### src/rtl/vga_scanout_if.sv
// Pixel bus between the scan-out stage, the frame memory read port and the VGA pins.
// The master is the scan-out stage; the slave is the memory / pin side.
interface vga_scanout_if;
  logic [9:0]  raddr_h_o;
  logic [8:0]  raddr_v_o;
  logic [23:0] vga_rdata_i;
  logic [7:0]  vga_r_o;
  logic [7:0]  vga_g_o;
  logic [7:0]  vga_b_o;
  logic        hsync_o;
  logic        vsync_o;
  logic        de_o;
  logic        frame_start_o;

  modport master (
    output raddr_h_o, raddr_v_o,
    input  vga_rdata_i,
    output vga_r_o, vga_g_o, vga_b_o, hsync_o, vsync_o, de_o, frame_start_o
  );

  modport slave (
    input  raddr_h_o, raddr_v_o,
    output vga_rdata_i,
    input  vga_r_o, vga_g_o, vga_b_o, hsync_o, vsync_o, de_o, frame_start_o
  );
endinterface

### src/rtl/vga_scanout.sv
// Raster timing generator and pixel fetch stage: walks the raster, addresses the frame
// memory and registers RGB, syncs and DE together one pixel after the address is shown.
module vga_scanout #(
  parameter int H_ACTIVE = 640,
  parameter int H_FP     = 16,
  parameter int H_SYNC   = 96,
  parameter int H_BP     = 48,
  parameter int V_ACTIVE = 480,
  parameter int V_FP     = 10,
  parameter int V_SYNC   = 2,
  parameter int V_BP     = 33,
  parameter int CLK_DIV  = 4,
  parameter bit SYNC_POL = 1'b0
) (
  input  logic          clk,
  input  logic          rst,
  input  logic          en_i,
  vga_scanout_if.master vga
);

  localparam int H_TOTAL = H_ACTIVE + H_FP + H_SYNC + H_BP;
  localparam int V_TOTAL = V_ACTIVE + V_FP + V_SYNC + V_BP;
  localparam int H_W     = $clog2(H_TOTAL);
  localparam int V_W     = $clog2(V_TOTAL);
  localparam int D_W     = (CLK_DIV > 1) ? $clog2(CLK_DIV) : 1;

  localparam logic [D_W-1:0] D_LAST   = D_W'(CLK_DIV - 1);
  localparam logic [H_W-1:0] H_LAST   = H_W'(H_TOTAL - 1);
  localparam logic [H_W-1:0] H_ACT    = H_W'(H_ACTIVE);
  localparam logic [H_W-1:0] HS_BEG   = H_W'(H_ACTIVE + H_FP);
  localparam logic [H_W-1:0] HS_END   = H_W'(H_ACTIVE + H_FP + H_SYNC);
  localparam logic [V_W-1:0] V_LAST   = V_W'(V_TOTAL - 1);
  localparam logic [V_W-1:0] V_ACT    = V_W'(V_ACTIVE);
  localparam logic [V_W-1:0] VS_BEG   = V_W'(V_ACTIVE + V_FP);
  localparam logic [V_W-1:0] VS_END   = V_W'(V_ACTIVE + V_FP + V_SYNC);
  localparam logic           SYNC_IDL = ~SYNC_POL;

  logic [D_W-1:0] div_q, div_d;
  logic [H_W-1:0] h_q, h_d;
  logic [V_W-1:0] v_q, v_d;
  logic [23:0]    rgb_q, rgb_d;
  logic           de_q, de_d;
  logic           hs_q, hs_d;
  logic           vs_q, vs_d;
  logic           fs_q, fs_d;

  logic pix_tick;
  logic active;
  logic hs_zone;
  logic vs_zone;

  always_comb begin
    pix_tick = (div_q == D_LAST);
    active   = (h_q < H_ACT) && (v_q < V_ACT);
    hs_zone  = (h_q >= HS_BEG) && (h_q < HS_END);
    vs_zone  = (v_q >= VS_BEG) && (v_q < VS_END);

    // NOTE: every _d gets a default first so no path leaves a signal unassigned (no latch).
    div_d = div_q;
    h_d   = h_q;
    v_d   = v_q;
    rgb_d = rgb_q;
    de_d  = de_q;
    hs_d  = hs_q;
    vs_d  = vs_q;
    fs_d  = 1'b0;

    if (!en_i) begin
      // Disabled: abandon the frame and park in the same state reset produces.
      div_d = '0;
      h_d   = '0;
      v_d   = '0;
      rgb_d = '0;
      de_d  = 1'b0;
      hs_d  = SYNC_IDL;
      vs_d  = SYNC_IDL;
    end else if (pix_tick) begin
      div_d = '0;
      if (h_q == H_LAST) begin
        h_d = '0;
        v_d = (v_q == V_LAST) ? '0 : v_q + 1'b1;
      end else begin
        h_d = h_q + 1'b1;
      end
      // All pin outputs sample the same counter state, so they stay mutually aligned.
      rgb_d = active ? vga.vga_rdata_i : '0;
      de_d  = active;
      hs_d  = hs_zone ? SYNC_POL : SYNC_IDL;
      vs_d  = vs_zone ? SYNC_POL : SYNC_IDL;
      fs_d  = (h_q == '0) && (v_q == '0);
    end else begin
      div_d = div_q + 1'b1;
    end
  end

  always_ff @(posedge clk) begin
    // NOTE: sequential state uses non-blocking assignments so all registers update together.
    if (rst) begin
      div_q <= '0;
      h_q   <= '0;
      v_q   <= '0;
      rgb_q <= '0;
      de_q  <= 1'b0;
      hs_q  <= SYNC_IDL;
      vs_q  <= SYNC_IDL;
      fs_q  <= 1'b0;
    end else begin
      div_q <= div_d;
      h_q   <= h_d;
      v_q   <= v_d;
      rgb_q <= rgb_d;
      de_q  <= de_d;
      hs_q  <= hs_d;
      vs_q  <= vs_d;
      fs_q  <= fs_d;
    end
  end

  // Blanking addresses are forced to 0 so the memory is never read outside the array.
  assign vga.raddr_h_o     = active ? 10'(h_q) : '0;
  assign vga.raddr_v_o     = active ? 9'(v_q) : '0;
  assign vga.vga_r_o       = rgb_q[23:16];
  assign vga.vga_g_o       = rgb_q[15:8];
  assign vga.vga_b_o       = rgb_q[7:0];
  assign vga.hsync_o       = hs_q;
  assign vga.vsync_o       = vs_q;
  assign vga.de_o          = de_q;
  assign vga.frame_start_o = fs_q;

endmodule

### src/flat_wrapper.sv
// flat-port wrapper written by rule: the top's interface ports become plain ports
module vga_scanout_flat 
#(
  parameter int H_ACTIVE = 640,
  parameter int H_FP     = 16,
  parameter int H_SYNC   = 96,
  parameter int H_BP     = 48,
  parameter int V_ACTIVE = 480,
  parameter int V_FP     = 10,
  parameter int V_SYNC   = 2,
  parameter int V_BP     = 33,
  parameter int CLK_DIV  = 4,
  parameter bit SYNC_POL = 1'b0
)
  (clk, rst, en_i, vga_raddr_h_o, vga_raddr_v_o, vga_vga_rdata_i, vga_vga_r_o, vga_vga_g_o, vga_vga_b_o, vga_hsync_o, vga_vsync_o, vga_de_o, vga_frame_start_o);
  vga_scanout_if vga_i ();
  input  logic clk;
  input  logic rst;
  input  logic en_i;
  output wire logic [$bits(vga_i.raddr_h_o)-1:0] vga_raddr_h_o;
  output wire logic [$bits(vga_i.raddr_v_o)-1:0] vga_raddr_v_o;
  input wire logic [$bits(vga_i.vga_rdata_i)-1:0] vga_vga_rdata_i;
  output wire logic [$bits(vga_i.vga_r_o)-1:0] vga_vga_r_o;
  output wire logic [$bits(vga_i.vga_g_o)-1:0] vga_vga_g_o;
  output wire logic [$bits(vga_i.vga_b_o)-1:0] vga_vga_b_o;
  output wire logic [$bits(vga_i.hsync_o)-1:0] vga_hsync_o;
  output wire logic [$bits(vga_i.vsync_o)-1:0] vga_vsync_o;
  output wire logic [$bits(vga_i.de_o)-1:0] vga_de_o;
  output wire logic [$bits(vga_i.frame_start_o)-1:0] vga_frame_start_o;
  assign vga_raddr_h_o = vga_i.raddr_h_o;
  assign vga_raddr_v_o = vga_i.raddr_v_o;
  assign vga_i.vga_rdata_i = vga_vga_rdata_i;
  assign vga_vga_r_o = vga_i.vga_r_o;
  assign vga_vga_g_o = vga_i.vga_g_o;
  assign vga_vga_b_o = vga_i.vga_b_o;
  assign vga_hsync_o = vga_i.hsync_o;
  assign vga_vsync_o = vga_i.vsync_o;
  assign vga_de_o = vga_i.de_o;
  assign vga_frame_start_o = vga_i.frame_start_o;
  vga_scanout #(.H_ACTIVE(H_ACTIVE), .H_FP(H_FP), .H_SYNC(H_SYNC), .H_BP(H_BP), .V_ACTIVE(V_ACTIVE), .V_FP(V_FP), .V_SYNC(V_SYNC), .V_BP(V_BP), .CLK_DIV(CLK_DIV), .SYNC_POL(SYNC_POL)) u_core (.clk(clk), .rst(rst), .en_i(en_i), .vga(vga_i));
endmodule
### config.mk
export PLATFORM = asap7
export DESIGN_NAME = vga_scanout_flat
export DESIGN_NICKNAME = d
export VERILOG_FILES = /design/src/rtl/vga_scanout_if.sv /design/src/rtl/vga_scanout.sv /design/src/flat_wrapper.sv
export SDC_FILE = /design/constraint.sdc
export NUM_CORES = 1
export LEC_CHECK = 0
export ABC_AREA = 1
export BUFFER_PORTS_ARGS = -buffer_cell BUFx4_ASAP7_75t_R
export CORE_MARGIN = 2
export CORE_UTILIZATION = 58
export CORNER = WC
export DETAILED_ROUTE_END_ITERATION = 8
export PLACE_DENSITY = 0.95
export SYNTH_ARGS = -nofsm -noshare
export SYNTH_HDL_FRONTEND = slang
export SYNTH_SLANG_ARGS = --single-unit
### constraint.sdc
# times in ps, capacitances in fF
create_clock -name clk -period 666 [get_ports clk]
set_input_delay 166.5 -clock clk [delete_from_list [all_inputs] [get_ports clk]]
set_output_delay 166.5 -clock clk [all_outputs]
set_load 2 [all_outputs]
==> flow_summary.rst <==
.. list-table::
   :header-rows: 1

   * - Metric
     - Value
   * - CP Class
     - flop to output pin
   * - Max-cap check violation count
     - 0
   * - Final count of negative-setup-slack endpoints
     - 0
   * - Overall die width
     - 12.2 microns
   * - Endpoint of the worst-slack reg-to-reg timing path
     - u_core.rgb_q[11]
   * - Area taken by multi-input logic gates
     - 18.9 sq um
   * - Final standard cell count with taps included and fillers excluded
     - 440
   * - Share of the yosys chip area belonging to registers
     - 37.8%
   * - Routed length per instance
     - 1.82 microns
   * - Worst Hold Path EP
     - u_core.rgb_q[0]
   * - Number of antenna cells inserted
     - 0
   * - Number of placement rows
     - 29
   * - Per-instance average area after synthesis
     - 0.125 sq um
   * - Transition time of the tightest slew-check pin
     - 205 ps
   * - Required time reported for the critical path endpoint
     - 500 ps
   * - Height of the die
     - 12.2 microns
   * - Cell type contributing the most total cell area after synthesis
     - DFFHQNx1
   * - Fraction of power consumed by the clock network
     - 41.2%
   * - IR Drop Worst-Case VDD
     - 0.000963 V
   * - Count of buffers inserted at the top-level ports
     - 73
   * - Layout cell share with drive strength beyond 1
     - 37.4%
   * - Post-CTS Setup Inserts
     - 0
   * - Proportion of total power due to net switching
     - 21.5%
   * - Post-detailed-placement half-perimeter wirelength
     - 663 microns
   * - Number of unique standard cell types used by synthesis
     - 33
   * - Number of buffers between clock root and the deepest sink
     - 2
   * - Sequential Area
     - 14.6 sq um
   * - Slowest stage cell on the critical path
     - DFFHQNx1
   * - Fin. Hold Viols
     - 0
   * - RePlAce Congestion
     - 0.512
   * - Total global routing track utilization
     - 6.54%
   * - Sequential power share
     - 52.4%
   * - Total placed cells including tap cells
     - 432
   * - TritonCTS clock tree
     - built
   * - H-tree level count
     - 2
   * - Reg2Reg Setup Slack
     - 185 ps
   * - Period utilisation layout
     - 94.3%
   * - Core Area
     - 63.4 sq um
   * - Power density over the cells
     - 2780 nW/um^2
   * - Outcome
     - complete, no violations
   * - Net switching component of the power
     - 28.8 uW
   * - Worst path arrival time
     - 462 ps
   * - Starting density of the core
     - 60.9%
   * - Vias in the first global route
     - 2626
   * - Via count
     - 2677
   * - Static leakage
     - 0.735 uW
   * - Setup repair after global routing missed its margin
     - false
   * - Clock latency on the worst-skew pair
     - 89 ps
   * - Cell chain of the critical path
     - INVx2 -> AND3x1 -> NOR3x2 -> AND2x2 -> BUFx4
   * - Via-per-instance ratio
     - 6.08
   * - Crit path time final
     - 628 ps
   * - Filler cells
     - 308
   * - Drt drc
     - 0
   * - Number of cells on the worst hold path
     - 1
   * - Share of synthesized flip-flops with an asynchronous set or reset
     - 0%
   * - Gate count after technology mapping
     - 309
   * - Combinational share of power
     - 6.4%
   * - Total standard cell area after synthesis
     - 38.6 sq um
   * - Drt first-iter violations
     - 35
   * - Cell with the most instances after synthesis
     - INVx1
   * - Number of buffers created by CTS
     - 5
   * - Area of the die
     - 148 sq um
   * - Ranking of synthesized cells by area
     - DFFHQNx1, OAI22x1, INVx1
   * - Cell internal power dissipation
     - 104 uW
   * - Worst reg2reg path depth
     - 6
   * - Clock-pin slew on the worst setup and hold paths
     - 77 ps
   * - Number of clock sinks
     - 50
   * - Yosys warning count
     - 1
   * - Area share of the largest cell type after synthesis
     - 37.8%
   * - Final Max Slew Viols
     - 0
   * - Remaining antenna violation count
     - 0
   * - Crit-path max FO
     - 20
   * - Largest stage delay on the critical path
     - 121 ps
   * - Launch instance of the worst register-to-register path
     - u_core.h_q[9]
   * - Net count after synthesis
     - 336
   * - Worst Setup End Kind
     - output pin
   * - Largest net degree at the start of global routing
     - 27
   * - Wire length of the first global-routing pass
     - 1.27 mm
   * - Class of the tightest hold or removal check
     - flop to flop
   * - Top flip-flop cell by instance count after synthesis
     - DFFHQNx1
   * - Worst-case headroom to the max-slew limit
     - 36.0%
   * - Overflow left after global routing
     - 0
   * - Synthesis-stage register bit count
     - 50
   * - Root cell of the clock tree
     - BUFx2
   * - Final TNS setup
     - 0 ps
   * - Startpoint of the most critical hold path
     - u_core.rgb_q[0]
   * - Highest achievable clock rate
     - 1.59 GHz
   * - Number of search-and-repair iterations in the first detailed-routing pass
     - 2
   * - Top cells by instance count after synthesis
     - INVx1, DFFHQNx1, AND2x2
   * - I/O pin count
     - 74
   * - # nets final
     - 408
   * - Kind of launch point of the worst setup path
     - flop
   * - Detailed-route wire length
     - 799 microns
   * - Area Growth Syn to Fin
     - 25.0%
   * - Largest clock skew in the final design
     - 9.90 ps
==> routing by layer <==
| metal | wire [microns] | part of all wire [%] | global-route usage, % |
|---|---|---|---|
| M5 | 28 | 3.5 | 2.06 |
| M3 | 364 | 46 | 12.8 |
| M2 | 316 | 40 | 14.5 |
| M6 | 0 | 0 | 0 |
| M7 | 0 | 0 | 0 |
| M4 | 89 | 11 | 2.51 |
==> critical path: cells and delay by family, from the launching register on <==
kind | cells | cell delay (ps)
flip-flops | 1 | 121
buffers and inverters | 2 | 75
AND/OR/NAND/NOR | 3 | 173
==> sequential cells by signal, indices dropped and copies added, names as in the netlist <==
signal / count
u_core.div_q: 2
u_core.h_q: 10
u_core.rgb_q: 24
u_core.v_q: 10
u_core.vga.de_o: 1
u_core.vga.frame_start_o: 1
u_core.vga.hsync_o: 1
u_core.vga.vsync_o: 1
==> area by class of cell <==
class / count / share of cell area (%)
inverters: 87 / 8.19
well taps: 58 / 3.51
repair buffers: 74 / 15.6
multi-input cells: 163 / 39.2
clock buffers: 7 / 2.57
clock inverters: 1 / 0.665
flip-flops and latches: 50 / 30.2
==> cells by family (layout without fill, tap and decap cells) <==
kind of cell    after synthesis  after routing  share of synthesized area, %
simple gates                106            106                          29.3
buf+inv                      96            169                          13.5
compound gates               54             54                          18.1
flops                        50             50                          37.8
xor+xnor                      3              3                          1.25
==> cells in the final DEF (no fill, tap or decap) <==
master and n:
AOI21x1 8, XOR2x2 3, NOR3x2 2, AND2x2 27, AND5x1 1, AOI211x1 1
AND3x2 2, OAI21x1 11, NAND3x1 9, AO21x2 1, INVx1 79, NAND2x1 20
AND4x1 2, AND3x1 12, NOR2x2 9, AOI22x1 2, AO21x1 2, OA21x2 3
NOR3x1 2, OAI22x1 24, BUFx24 2, BUFx4 73, OR3x1 3, NOR2x1 12
CKINVDCx5p33 1, INVx2 6, DFFHQNx1 50, AND3x4 1, AO32x1 1, NAND2x2 4
OA211x2 1, BUFx2 6, INVx3 2
==> worst max path at each step <==
stage | start | endpoint | slack (ps) | cells past startpoint
floorplan | u_core.v_q[6] | vga_raddr_h_o[0] | 170 | 6
global placement | u_core.v_q[6] | vga_raddr_h_o[3] | 111 | 5
detailed placement | u_core.v_q[6] | vga_raddr_h_o[1] | 104 | 5
CTS | u_core.h_q[9] | vga_raddr_h_o[1] | 35 | 5
global route | u_core.h_q[9] | vga_raddr_h_o[1] | 18 | 5
finish | u_core.h_q[9] | vga_raddr_h_o[1] | 38 | 5
==> per-stage QoR <==
stage	util [%]	hold slack (ps)	area, sq um	worst slack (ps)	power (uW)
detailed placement	73.4	76.7	46.5	104	81.7
CTS	76.0	74.4	48.2	34.7	134
finish	76.0	74.1	48.2	37.6	134
global placement	73.4	75.5	46.5	111	81.6
global route	76.0	76.3	48.2	17.7	137
floorplan	-	74.2	38.6	170	78.0
==> power by group through the flow <==
stage                     clock (uW)  sequential, uW  combinational, uW
final                           55.1            70.3               8.57
after global routing            57.4            70.3               8.93
after CTS                       55.4            70.3               8.62
after detailed placement           0            73.1               8.57
after global placement             0            73.1               8.49
after floorplan                    0            73.1               4.88
==> what timing repair did <==
item                       in CTS  in global routing
setup endpoints to repair      19                  0
gates resized for setup         1                  0
hold buffers                    0                  0
(Power assumes the default switching activity.)
